--- config.mk ---
export PLATFORM = asap7
export DESIGN_NAME = stdp_sched_q14
export DESIGN_NICKNAME = d
export VERILOG_FILES = /design/src/rtl/stdp_sched_q14.sv
export SDC_FILE = /design/constraint.sdc
export NUM_CORES = 1
export LEC_CHECK = 0
export BUFFER_PORTS_ARGS = -buffer_cell BUFx2_ASAP7_75t_R
export CAP_MARGIN = 20
export CORE_ASPECT_RATIO = 0.75
export CORE_UTILIZATION = 50
export CORNER = TC
export CTS_CLUSTER_DIAMETER = 10
export DETAILED_ROUTE_END_ITERATION = 10
export MAX_ROUTING_LAYER = M5
export PLACE_DENSITY_LB_ADDON = 0.12
export SLEW_MARGIN = 20
export SYNTH_ARGS = -nofsm -noshare
export SYNTH_HDL_FRONTEND = slang
export SYNTH_SLANG_ARGS = --single-unit
export TNS_END_PERCENT = 10
--- constraint.sdc ---
# times in ps, capacitances in fF
create_clock -name clk -period 1970 [get_ports clk]
set_input_delay 197 -clock clk [delete_from_list [all_inputs] [get_ports clk]]
set_output_delay 197 -clock clk [all_outputs]
set_load 5 [all_outputs]
--- src/rtl/stdp_sched_q14.sv ---
// rtl/stdp_sched_q14.sv - per-timestep STDP weight read-modify-write scheduler
// Optional STDP_SCHED_STATS_EN adds saturating ltp_count/ltd_count outputs.
module stdp_sched_q14 #(
    parameter int F  = 48,
    parameter int N  = 96,
    parameter int AW = $clog2(F*N)
) (
    input  logic                 clk,
    input  logic                 rstn,
    input  logic                 enable,
    input  logic                 step_valid,
    output logic                 step_ready,
    input  logic [F-1:0]         pre_bits,
    input  logic [N-1:0]         post_bits,
    input  logic signed [15:0]   eta,
    input  logic [7:0]           eta_shift,
    input  logic signed [15:0]   wmin,
    input  logic signed [15:0]   wmax,
    output logic                 rd_req,
    output logic [AW-1:0]        rd_addr,
    input  logic                 rd_gnt,
    input  logic signed [15:0]   rd_data,
    output logic                 w_we,
    output logic [AW-1:0]        w_addr,
    output logic signed [15:0]   w_wdata,
    output logic                 busy,
    output logic                 done
`ifdef STDP_SCHED_STATS_EN
    ,
    output logic [31:0]          ltp_count,
    output logic [31:0]          ltd_count
`endif
);

    localparam int FW = (F > 1) ? $clog2(F) : 1;
    localparam int NW = $clog2(N + 1);

    localparam logic [2:0] S_IDLE = 3'd0;
    localparam logic [2:0] S_SCAN = 3'd1;
    localparam logic [2:0] S_RD   = 3'd2;
    localparam logic [2:0] S_WAIT = 3'd3;
    localparam logic [2:0] S_WR   = 3'd4;
    localparam logic [2:0] S_DONE = 3'd5;

    logic [2:0]         state_q, state_d;
    logic [F-1:0]       pre_q, pre_d;
    logic [N-1:0]       post_q, post_d;
    logic [FW-1:0]      f_q, f_d;
    logic [NW-1:0]      n_q, n_d;
    logic signed [15:0] dltp_q, dltp_d;
    logic signed [15:0] dltd_q, dltd_d;
    logic signed [15:0] wdata_q, wdata_d;

    logic [AW-1:0]      addr;
    logic [N-1:0]       n_onehot;
    logic [F-1:0]       f_onehot;
    logic               post_hit;
    logic               pre_hit;
    logic signed [15:0] eta_sh;
    logic signed [16:0] sum;
    logic signed [16:0] wmin_x;
    logic signed [16:0] wmax_x;
    logic signed [15:0] new_w;

    assign addr     = AW'(32'(f_q) * 32'(N) + 32'(n_q));
    assign n_onehot = {{(N-1){1'b0}}, 1'b1} << n_q;
    assign f_onehot = {{(F-1){1'b0}}, 1'b1} << f_q;
    assign post_hit = |(post_q & n_onehot);
    assign pre_hit  = |(pre_q & f_onehot);
    assign eta_sh   = eta >>> eta_shift;

    // Upper clamp is checked first so that an inverted window (wmin > wmax) always yields wmax.
    always_comb begin
        wmin_x = {wmin[15], wmin};
        wmax_x = {wmax[15], wmax};
        sum    = {rd_data[15], rd_data} +
                 (pre_hit ? {dltp_q[15], dltp_q} : -{dltd_q[15], dltd_q});
        if (sum > wmax_x || wmin_x > wmax_x) begin
            new_w = wmax;
        end else if (sum < wmin_x) begin
            new_w = wmin;
        end else begin
            new_w = sum[15:0];
        end
    end

    always_comb begin
        state_d = state_q;
        pre_d   = pre_q;
        post_d  = post_q;
        f_d     = f_q;
        n_d     = n_q;
        dltp_d  = dltp_q;
        dltd_d  = dltd_q;
        wdata_d = wdata_q;
        case (state_q)
            S_IDLE: begin
                if (step_valid) begin
                    pre_d   = pre_bits;
                    post_d  = post_bits;
                    f_d     = '0;
                    n_d     = '0;
                    dltp_d  = eta_sh;
                    dltd_d  = eta_sh >>> 1;
                    state_d = (enable && (|post_bits)) ? S_SCAN : S_DONE;
                end
            end
            S_SCAN: begin
                // Processed columns are cleared, so any remaining bit lies at or above n.
                if (post_q == '0) begin
                    state_d = S_DONE;
                end else if (post_hit) begin
                    f_d     = '0;
                    state_d = S_RD;
                end else begin
                    n_d = n_q + NW'(1);
                end
            end
            S_RD: begin
                if (rd_gnt) begin
                    state_d = S_WAIT;
                end
            end
            S_WAIT: begin
                wdata_d = new_w;
                state_d = S_WR;
            end
            S_WR: begin
                if (f_q == FW'(F - 1)) begin
                    post_d  = post_q & ~n_onehot;
                    n_d     = n_q + NW'(1);
                    f_d     = '0;
                    state_d = S_SCAN;
                end else begin
                    f_d     = f_q + FW'(1);
                    state_d = S_RD;
                end
            end
            S_DONE: begin
                state_d = S_IDLE;
            end
            default: begin
                state_d = S_IDLE;
            end
        endcase
    end

    always_ff @(posedge clk or negedge rstn) begin
        if (!rstn) begin
            state_q <= S_IDLE;
            pre_q   <= '0;
            post_q  <= '0;
            f_q     <= '0;
            n_q     <= '0;
            dltp_q  <= '0;
            dltd_q  <= '0;
            wdata_q <= '0;
        end else begin
            state_q <= state_d;
            pre_q   <= pre_d;
            post_q  <= post_d;
            f_q     <= f_d;
            n_q     <= n_d;
            dltp_q  <= dltp_d;
            dltd_q  <= dltd_d;
            wdata_q <= wdata_d;
        end
    end

    assign step_ready = (state_q == S_IDLE);
    assign busy       = (state_q != S_IDLE);
    assign done       = (state_q == S_DONE);
    assign rd_req     = (state_q == S_RD);
    assign w_we       = (state_q == S_WR);
    assign rd_addr    = addr;
    assign w_addr     = addr;
    assign w_wdata    = wdata_q;

`ifdef STDP_SCHED_STATS_EN
    logic [31:0] ltp_q, ltp_d;
    logic [31:0] ltd_q, ltd_d;

    always_comb begin
        ltp_d = ltp_q;
        ltd_d = ltd_q;
        if (state_q == S_WR) begin
            if (pre_hit) begin
                if (ltp_q != '1) ltp_d = ltp_q + 32'd1;
            end else begin
                if (ltd_q != '1) ltd_d = ltd_q + 32'd1;
            end
        end
    end

    always_ff @(posedge clk or negedge rstn) begin
        if (!rstn) begin
            ltp_q <= '0;
            ltd_q <= '0;
        end else begin
            ltp_q <= ltp_d;
            ltd_q <= ltd_d;
        end
    end

    assign ltp_count = ltp_q;
    assign ltd_count = ltd_q;
`endif

endmodule

# Yosys cells after proc, flatten, opt, wreduce, memory -nomap -nowiden

Cells that the tools add are included.

$add $sub $neg: 5
Multipliers: 1
$lt $le $gt $ge: 3
Equal/unequal tests: 13
Shifts and indexed selects: 3
Multiplexer cells: 23
Bitwise operators: 4
Reduce and logical (&&, ||, !) cells: 15

Operators with widths:

| operator             | number |
|---|---|
| $and 96x96->96       | 2 |
| $mux 96              | 2 |
| $pmux 96 s2          | 1 |
| $reduce_or 96->1     | 2 |
| $logic_not 96->1     | 1 |
| $not 96->96          | 1 |
| $shl 1x7->96 const A | 1 |
| $and 48x48->48       | 1 |
| $reduce_or 48->1     | 1 |
| $shl 1x6->48 const A | 1 |
| $mux 16              | 2 |
| $mux 7               | 4 |
| $mux 6               | 4 |
| $pmux 7 s3           | 1 |
| $pmux 6 s3           | 1 |
| $add 17x17->17       | 1 |
| $gt 17x16->1         | 1 |
| $lt 17x16->1         | 1 |
| $mux 17              | 1 |
| $neg 17->17          | 1 |
| $gt 16x16->1         | 1 |
| $sshr 16x8->16       | 1 |
| $mux 3               | 5 |
| $pmux 3 s5           | 1 |
| other kinds (21)     | 29 |

Register bits after elaboration: 207
Input bits: 221
Output and inout port bits: 47
Logic and storage cells: 75

# Logic depth before layout (Yosys ltp)

Gate-level depths: netlist of the first run.

Word-level depth: 8
Depth in mapped cells: 30
Mapped depth without buffers: 23

# Worst setup path before layout of the first run

OpenSTA, ideal clock, no wires.

Kind: register to register
Start: register f_q[1]
End: register wdata_q[12] (netlist: w_wdata[12])
Setup time: 19.6 ps
Arrival time: 893.6 ps
Data required time: 1,950.4 ps
Setup slack: 1,056.9 ps
Stages on the path, launching flop included: 29
Path buffers: 5
Period minus slack after synthesis: 913.1 ps
Path through: DFFASRHQNx1 BUFx6f AND2x2 AO32x1 AOI22x1 AND5x2 AO21x1 BUFx6f BUFx3 AND4x1 AOI211x1 OR4x1 AND5x1 OAI21x1 AOI21x1 MAJx2 NOR2x1 OR2x2 FAx1 INVx1 OR3x1 AO32x1 OR3x1 OA211x2 BUFx6f NOR2x2 BUFx6f OA21x2 OA211x2

Cells in the longest elaborated chain, start to end: 8
Elaborated cells between the ends (all ways): 10
Classes of those cells: 1 x add/sub; 2 x order compare; 1 x shift; 3 x mux; 1 x bitwise; 2 x reduce/logical

RTL lines:

| element                                      | RTL line | text |
|---|---|---|
| start: declaration                           | 48       | `logic [FW-1:0] f_q, f_d;` |
| start signal: assignment                     | 153      | `f_q <= '0;` |
| start signal: assignment                     | 162      | `f_q <= f_d;` |
| $shl 1x6->48 (*)                             | 67       | `assign f_onehot = {{(F-1){1'b0}}, 1'b1} << f_q;` |
| $and 48x48->48 (*)                           | 69       | `assign pre_hit = \|(pre_q & f_onehot);` |
| $reduce_or 48->1 (*)                         | 69       |  |
| $mux 17 (*)                                  | 77       | `(pre_hit ? {dltp_q[15], dltp_q} : -{dltd_q[15], dltd_q});` |
| $add 17x17->17 (*)                           | 76       | `sum = {rd_data[15], rd_data} +` |
| $lt 17x16->1 or $gt 17x16->1 (tied branches) | 80, 78   |  |
| $mux 16 or $logic_or 1x1->1 (tied branches)  | 80, 78   |  |
| $mux 16 (*)                                  | 78       | `if (sum > wmax_x \|\| wmin_x > wmax_x) begin` |
| end signal: assignment                       | 166      | `wdata_q <= wdata_d;` |
| end: declaration                             | 52       | `logic signed [15:0] wdata_q, wdata_d;` |

Mark *: on every way between the ends. The rest lies on a longest branch, timed or not.
A chain may end at the register's enable or synchronous reset.

# Worst setup path after layout of the first run

Start: register f_q[1]
End: register wdata_q[14] (netlist: w_wdata[14])

Same word-level chain as after synthesis.

==> flow_summary.ini, run 1 <==
[clock_tree]
cts_buffer_depth = 2
cts.sinks = 192
cts_tree = done
ctsResizeCount = 0
clock_latency_ps = 86
root_buffer = BUFx8
post-cts-setup-buffer-count = 0
ctsHtreeMaxLevel = 4
clk_pin_slew_ps = 17
numCtsBuffers = 17
cts_hold_buf = 0

[global_routing]
groute.usage.overall_pct = 18.5
grt_max_degree = 163
grt_pass1_wl_um = 10200
grt_overflow = 0
grt_pass1_vias = 17840

[route]
via_per_inst = 8.75
m2_length_um = 2780
vias = 21011
wl_m4_um = 1090
drt_iter0_drc = 672
antenna_left = 0
route.detailed.drc = 0
drt-wirelength-per-cell_um = 2.90
routed-wl-m3_um = 2880
routed_wl_um = 6970
top_layer_used = M5
drt_first_pass_iters = 6

[sta]
maxSlewViolCount = 47
fin_setup_tns_ps = 0
skew_ps = 11.8
tightest_slew_ps = 366
grt_setup_unrepaired = false
finalCritPeriodShare_pct = 59.5
fin_ws_ps = 797
holdWs_ps = 65.3
fmax_mhz = 852
fin_crit_ps = 1173
hold_viol = 0
relSlewSlack_pct = -14.3
setup_violations = 0

[die]
floorplan.initialDensity_pct = 50.3
ioPinCount = 268
rows = 70
dieArea_um2 = 573
die_h_um = 21.0
die_x_um = 27.3
core-area_um2 = 478

[worst_setup_path]
critical_path.startpoint = f_q[1]$_DFFE_PN0P_
critical_path_buf_inv_count = 2
timing.rr.start = f_q[1]$_DFFE_PN0P_
startpoint_type = flip-flop
crit_path_cell_trace = INVx1 -> NAND2x1 -> OR4x1 -> AND5x2 -> AO21x1 -> AND4x1 -> AOI211x1 -> OR4x1 -> AND5x1 -> OAI21x1 -> AOI21x1 -> MAJx2 -> NOR2x1 -> OR2x2 -> FAx1 -> INVx1 -> OR3x1 -> AO32x1 -> OR3x1 -> OA211x2 -> NOR2x2 -> OA21x2 -> OA222x2
timing.rr.end = w_wdata[14]$_DFFE_PN0P_
crit_slowest_cell = DFFASRHQNx1
ff2ff_path_depth = 23
end_kind = flip-flop
worstPathMaxFanout = 23
rrSetupSlack_ps = 797
worstSetupPathType = flip-flop to flip-flop
cp_top_family = simple AND/OR/NAND/NOR gates
worstPathRequired_ps = 2031
cpPeakStageDelay_ps = 134
critPathArrivalTime_ps = 1234

[synthesis]
ys_top_cells_by_area = DFFASRHQNx1, AO21x1, AOI21x1, OR3x1, BUFx2
synthDominantCellAreaShare_pct = 30.3
synth_top_cell_by_area = DFFASRHQNx1
netlist_area_um2 = 240
synth_seq_cells = 192
async_flop_share_pct = 100
yosysMostFrequentCell = AO21x1
ys.flop_type = DFFASRHQNx1
yosys-top-cells-count = AO21x1, DFFASRHQNx1, AOI21x1, BUFx2, OR3x1
yosys_warnings = 1
ys_seq_area_share_pct = 30.3
synth.distinct_cells = 56
syn_area_per_cell_um2 = 0.129
syn_inst = 1867

[power]
power_density_mw_per_mm2 = 4190
peakVddDrop_uv = 1510
leakage_nw = 199

[cells_and_area]
multi_input_area_um2 = 150
nets = 2436
diodes = 0
drive_above_1_share_pct = 31.1
fillers = 2643
regArea_um2 = 72.8
final_area_um2 = 273
areaGrowthSynthToFinish_pct = 13.7

[min_path]
min_to = w_wdata[13]$_DFFE_PN0P_
worst_hold_startpoint = w_wdata[13]$_DFFE_PN0P_
hold_class = flip-flop to flip-flop
min_path_cells = 1

[status]
outcome = finished, violations left
violations = max-slew violations

[flow_run]
drv_cap = 0

[placement]
preCtsSetupSlack_ps = 820
hpwlAfterDp_um = 5370
io_buffers = 267
place.gp.congestion = 0.768
place_area_um2 = 262
[worst max path at each step]
stage / slack (ps) / depth (start not counted) / endpoint
after floorplan: 1057 / 28 / w_wdata[12]$_DFFE_PN0P_
after global placement: 842 / 23 / w_wdata[14]$_DFFE_PN0P_
after detailed placement: 820 / 23 / w_wdata[14]$_DFFE_PN0P_
after CTS: 816 / 23 / w_wdata[14]$_DFFE_PN0P_
after global routing: 762 / 23 / w_wdata[14]$_DFFE_PN0P_
final: 797 / 23 / w_wdata[14]$_DFFE_PN0P_
[worst reg2reg max path, stage by stage, from the launching register on]
cell         delay [ps]
DFFASRHQNx1         134
INVx1                98
NAND2x1              51
OR4x1                31
AND5x2               44
AO21x1               75
AND4x1               67
AOI211x1             17
OR4x1                51
AND5x1               47
OAI21x1              32
AOI21x1              22
MAJx2                32
NOR2x1               10
OR2x2                21
FAx1                107
INVx1                40
OR3x1                36
AO32x1               36
OR3x1                29
OA211x2              56
NOR2x2               46
OA21x2               36
OA222x2              33
[logic make-up after synthesis]
| kind of cell | Yosys count | share of synthesized area (%) |
|---|---|---|
| XOR/XNOR | 68 | 4.55 |
| flip-flops | 192 | 30.3 |
| buffers and inverters | 259 | 7.12 |
| adder cells (fa/ha/maj) | 27 | 1.57 |
| AND/OR/NAND/NOR | 614 | 24.2 |
| AO/OA/AOI/OAI | 706 | 32.2 |
| other | 1 | 0.0182 |
[cells in the final DEF, fill, tap and decap left out, types with 6 or more instances in the layout]
master	n
AO21x1	330
BUFx2	266
DFFASRHQNx1	192
TIEHIx1	192
AOI21x1	135
OR3x1	120
INVx1	114
NAND2x1	81
NOR2x1	78
AND2x2	72
AND4x1	59
OA211x2	57
AND3x1	53
OR4x1	51
OA21x2	50
XNOR2x2	48
OR2x2	36
OA33x2	30
MAJx2	24
AND5x1	22
OR5x1	19
XOR2x2	18
OAI21x1	17
BUFx16f	16
OA22x2	10
AOI221x1	10
NAND3x1	9
AO22x1	8
AO32x1	8
OAI22x1	8
AO31x2	7
AO221x1	7
AO211x2	7
BUFx24	6
[stage by stage]
| step | power, mW | cells | util [%] |
|---|---|---|---|
| floorplan | 0.931 | 2058 | - |
| global placement | 0.997 | 2363 | 54.8 |
| detailed placement | 1.01 | 2363 | 54.8 |
| CTS | 1.13 | 2395 | 56.6 |
| global route | 1.18 | 2401 | 57.2 |
| finish | 1.15 | 2401 | 57.2 |
[where the power goes]
group	internal, mW	total, mW	switching, mW	leakage (nW)
registers	0.194	0.272	0.0782	33.2
logic	0.364	0.749	0.385	155
clock network	0.0657	0.123	0.0576	11.2
[state kept, by name, summed over array words and instances (netlist names)]
signal / flops
f_q: 6
n_q: 7
dltp_q: 16
post_q: 96
pre_q: 48
state_q: 3
w_wdata: 16
[routing by layer]
| layer | track usage (%) | vias up |
|---|---|---|
| M1 | - | 7375 |
| M2 | 38.7 | 11399 |
| M7 | - | - |
| M4 | 5.49 | 269 |
| M5 | 2.68 | 0 |
| M6 | - | 0 |
| M3 | 23.8 | 1968 |
[area by class of cell]
cell class / instances / share of cell area, %
clock buffers: 18 / 2.02
clock inverters: 14 / 1.18
inverters: 115 / 1.85
multi-input cells: 1415 / 55.0
flip-flops and latches: 192 / 26.6
well taps: 176 / 1.88
tie cells: 192 / 3.07
repair buffers: 279 / 8.36
(Power assumes the default switching activity.)
==> run 2: changes to the inputs <==
Clock period 1970 ps to 995 ps, I/O delays scaled along.
==> flow_summary.ini, run 2 (same netlist as run 1, synthesis figures left out) <==
[global_routing]
grt.m3_usage_pct = 24.0
grt_use_m2_pct = 38.5
grt_overflow = 0
grt.busiest_layer = M2
globalRoutem4Util_pct = 6.37
grt_pass1_wl_um = 10400
grt_max_degree = 165
groute.usage.overall_pct = 18.8
grt_pass1_vias = 18220

[cells_and_area]
drive_above_1_share_pct = 31.8
largest_register = post_q
final_core_util_pct = 57.6
diodes = 0
nets = 2457
areaGrowthSynthToFinish_pct = 14.5
multi_input_area_um2 = 150
regArea_um2 = 72.8
layout_common_cells = AO21x1, BUFx2, DFFASRHQNx1, TIEHIx1, AOI21x1
layout_commonest_cell = AO21x1
largest_reg_flops = 96
fillers = 2649
largestRegisters = post_q x96, pre_q x48

[die]
floorplan.initialDensity_pct = 50.3
core-area_um2 = 478
die_h_um = 21.0
dieArea_um2 = 573
rows = 70
ioPinCount = 268
die_x_um = 27.3

[flow_run]
drv_cap = 0

[sta]
skew_ps = 11.2
fin_setup_tns_ps = 0
tightest_slew_ps = 210
hold_viol = 0
holdWs_ps = 22.5
finalCritPeriodShare_pct = 96.3
grt_setup_unrepaired = false
fin_crit_ps = 958
relSlewSlack_pct = 34.4
setup_violations = 0
maxSlewViolCount = 0
fmax_mhz = 1040

[clock_tree]
cts_tree = done
numCtsBuffers = 17
clk_pin_slew_ps = 17
cts_buffer_depth = 2
root_buffer = BUFx8
cts.sinks = 192
ctsHtreeMaxLevel = 4
clock_latency_ps = 85

[worst_setup_path]
crit_slowest_cell = DFFASRHQNx1
worstPathRequired_ps = 1055
rrSetupSlack_ps = 37
startpoint_type = flip-flop
timing.rr.start = f_q[0]$_DFFE_PN0P_
worstSetupPathType = flip-flop to flip-flop
critPathArrivalTime_ps = 1018
critical_path.startpoint = f_q[0]$_DFFE_PN0P_
cpPeakStageDelay_ps = 79
cp_top_family = simple AND/OR/NAND/NOR gates
critical_path_buf_inv_count = 6
worstPathMaxFanout = 17
end_kind = flip-flop
cp_common_cell = BUFx3

[placement]
place.gp.congestion = 0.767
hpwlAfterDp_um = 5430
io_buffers = 267

[power]
p_int_mw = 1.25
p_clk_share_pct = 10.5
power_density_mw_per_mm2 = 8310
p_sw_share_pct = 45.1
peakVddDrop_uv = 3140
leakage_nw = 204
p_switching_mw = 1.03
comb_power_share_pct = 66.3
p_seq_share_pct = 23.2

[route]
routed-wl-m3_um = 2880
routed_wl_um = 7000
drt_first_pass_iters = 4
wl_m4_um = 1220
route.detailed.drc = 0
drt-wirelength-per-cell_um = 2.89
drt_iter0_drc = 630
vias = 20994
antenna_left = 0
m2_length_um = 2700
via_per_inst = 8.67

[status]
outcome = finished, final reports clean

[min_path]
hold_class = input port to async pin
[run 2: changes by cell type in the layout (fill, tap and decap cells not counted), sizes merged]
| cell | delta |
|---|---|
| BUF | +22 |
| CKINVDC | -1 |
[run 2: worst paths after layout]
check | to | depth (start not counted)
min in group clk | pre_q[19]$_DFFE_PN0P_ | 2
max | w_wdata[4]$_DFFE_PN0P_ | 27
min reg2reg | w_wdata[9]$_DFFE_PN0P_ | 1
max in group asynchronous | w_wdata[8]$_DFFE_PN0P_ | 2
min | post_q[0]$_DFFE_PN0P_ | 1
max reg2reg | w_wdata[4]$_DFFE_PN0P_ | 27
[run 2: worst register-to-register path, stage by stage, from the launching register on]
cell and delay (ps):
DFFASRHQNx1 79, BUFx6f 36, BUFx3 33, NAND2x1 28, OR4x1 28, AND5x2 44
AOI21x1 32, BUFx3 34, OR4x1 45, AO22x2 33, XNOR2x2 35, AND5x1 61
OAI21x1 29, AOI21x1 23, MAJx2 28, NOR2x1 9, OR2x2 25, FAx1 36
BUFx3 28, INVx1 18, OR3x1 31, AO32x1 34, OR3x1 28, OA211x2 55
NOR2x2 20, BUFx3 30, OA21x2 27, OA211x2 24
[run 2: power groups by stage]
stage | clock [mW] | combinational, mW | sequential [mW]
global route | 0.249 | 1.57 | 0.535
detailed placement | 0 | 1.48 | 0.529
global placement | 0 | 1.46 | 0.530
finish | 0.241 | 1.52 | 0.530
CTS | 0.242 | 1.48 | 0.525
floorplan | 0 | 1.37 | 0.476
[run 2: what timing repair did]
action	CTS	global route
endpoints found under the setup margin	0	8
gates resized for setup	0	1
setup buffers	0	4
hold buffers	0	0
[run 2: final cells by class]
class                           count  area share (%)
Tie cell                          192            3.05
Clock buffer                       19            2.06
Timing Repair Buffer              300            9.08
Multi-Input combinational cell   1415            54.6
Clock inverter                     13            1.02
Sequential cell                   192            26.5
Tap cell                          176            1.87
Inverter                          115            1.84
[run 2: stage by stage]
stage	instances	total power, mW	setup WS [ps]	instance area, µm²
detailed placement	2381	2.01	27.7	264
CTS	2413	2.25	21.6	272
global route	2422	2.36	6.99	275
global placement	2379	1.99	38.9	263
floorplan	2058	1.84	81.9	249
finish	2422	2.29	37.1	275
[run 2: metal layers]
| metal | part of all wire, % | vias to the layer above |
|---|---|---|
| M1 | - | 7418 |
| M2 | 39 | 11300 |
| M3 | 41 | 2013 |
| M4 | 17 | 263 |
| M5 | 2.8 | 0 |
| M6 | 0 | 0 |
| M7 | 0 | - |
==> run 3: changes to the inputs <==
Settings changed: CORE_UTILIZATION 50 to 54.
==> flow_summary.ini, run 3 (same netlist as run 1, synthesis figures left out) <==
[cells_and_area]
layout_commonest_cell = AO21x1
largestRegisters = post_q x96, pre_q x48
diodes = 0
layout_common_cells = AO21x1, BUFx2, DFFASRHQNx1, TIEHIx1, AOI21x1
largest_reg_flops = 96
drive_above_1_share_pct = 31.8
nets = 2457
areaGrowthSynthToFinish_pct = 13.3
final_cells = 2380
largest_register = post_q
fillers = 2419

[route]
vias = 20827
drt-wirelength-per-cell_um = 2.87
routed_wl_um = 6820
route.detailed.drc = 0
drt_iter0_drc = 727
drt_first_pass_iters = 4
via_per_inst = 8.75
antenna_left = 0

[worst_setup_path]
worstSetupPathType = flip-flop to flip-flop
critPathArrivalTime_ps = 1025
worstPathRequired_ps = 1056
worstPathMaxFanout = 26
end_kind = flip-flop
startpoint_type = flip-flop

[status]
outcome = finished, final reports clean

[die]
die_x_um = 26.4
rows = 67
dieArea_um2 = 534
ioPinCount = 268
die_h_um = 20.3
floorplan.initialDensity_pct = 54.6
core-area_um2 = 440

[clock_tree]
clk_pin_slew_ps = 15
numCtsBuffers = 17
cts.sinks = 192
root_buffer = BUFx8
cts_hold_buf = 0
clock_latency_ps = 85
post-cts-setup-buffer-count = 0
cts_tree = done
cts_buffer_depth = 2
ctsHtreeMaxLevel = 4
ctsResizeCount = 0

[sta]
finalCritPeriodShare_pct = 96.9
fmax_mhz = 1040
fin_crit_ps = 964
fin_setup_tns_ps = 0
skew_ps = 9.82
holdWs_ps = 23.3
maxSlewViolCount = 0
relSlewSlack_pct = 6.32
setup_violations = 0
grt_setup_unrepaired = false
tightest_slew_ps = 300
hold_viol = 0

[placement]
io_buffers = 267
place.gp.congestion = 0.781
hpwlAfterDp_um = 5310
placed_cells = 2340

[global_routing]
grt_overflow = 0
grt_max_degree = 104
groute.usage.overall_pct = 19.4
grt_pass1_vias = 17864
grt_pass1_wl_um = 10100

[power]
leakage_nw = 201
power_density_mw_per_mm2 = 8300
peakVddDrop_uv = 3300

[flow_run]
drv_cap = 0

[min_path]
hold_class = input port to async pin
run 3: layer usage:
layer  wire length [µm]  up-vias  GRT usage, %
M1                    -     7418             -
M2                 2570    11090          38.6
M3                 2840     2037          25.5
M4                 1170      282          6.57
M5                  239        0          3.06
M6                    0        0             -
M7                    0        -             -
run 3: area by class of cell:
type / instances / area, µm² / area share [%]
timing repair buffer: 300 / 23.8 / 8.75
sequential: 192 / 72.8 / 26.8
tap: 134 / 3.91 / 1.44
inverter: 115 / 5.06 / 1.86
clock buffer: 18 / 5.38 / 1.98
multi-input combinational: 1415 / 150 / 55.2
clock inverter: 14 / 2.48 / 0.911
tie: 192 / 8.40 / 3.09
run 3: path summary, 6_finish.rpt:
check,depth (start not counted),start,slack (ps),to
setup / recovery,26,f_q[2]$_DFFE_PN0P_,31,w_wdata[14]$_DFFE_PN0P_
hold / removal,1,rstn,23,pre_q[3]$_DFFE_PN0P_
setup reg to reg,26,f_q[2]$_DFFE_PN0P_,31,w_wdata[14]$_DFFE_PN0P_
hold reg to reg,1,w_wdata[9]$_DFFE_PN0P_,66,w_wdata[9]$_DFFE_PN0P_
max in group asynchronous,2,rstn,778,post_q[36]$_DFFE_PN0P_
min in group clk,2,pre_bits[32],35,pre_q[32]$_DFFE_PN0P_
run 3: power breakdown:
| group | internal (mW) | total [mW] | switching (mW) | leakage, nW |
|---|---|---|---|---|
| clock network | 0.126 | 0.236 | 0.110 | 10.8 |
| registers | 0.385 | 0.531 | 0.147 | 33.2 |
| logic | 0.724 | 1.49 | 0.765 | 157 |
run 3: through the flow:
stage	power, mW	cell area (µm²)	setup WS (ps)	util (%)
2_1_floorplan	1.84	249	81.9	-
4_1_cts	2.23	271	31.0	61.5
6_report	2.26	272	30.7	61.9
3_5_place_dp	2.00	263	36.6	59.8
5_1_grt	2.33	272	12.3	61.9
3_3_place_gp	1.98	262	44.6	59.6
run 3: critical path: stages (launching register included):
cell and delay [ps]:
DFFASRHQNx1 55, BUFx3 42, OR2x6 43, OR5x1 46, OA211x2 40, AND3x2 24
AO21x1 46, BUFx3 40, AO31x2 28, AO21x1 34, NAND2x1 37, AND4x1 45
OAI21x1 22, AOI21x1 22, MAJx2 27, NOR2x1 9, OR2x2 25, FAx1 37
BUFx3 28, INVx1 18, OR3x1 31, AO32x1 35, OR3x1 28, OA211x2 55
NOR2x2 42, OA21x2 35, OA222x2 33
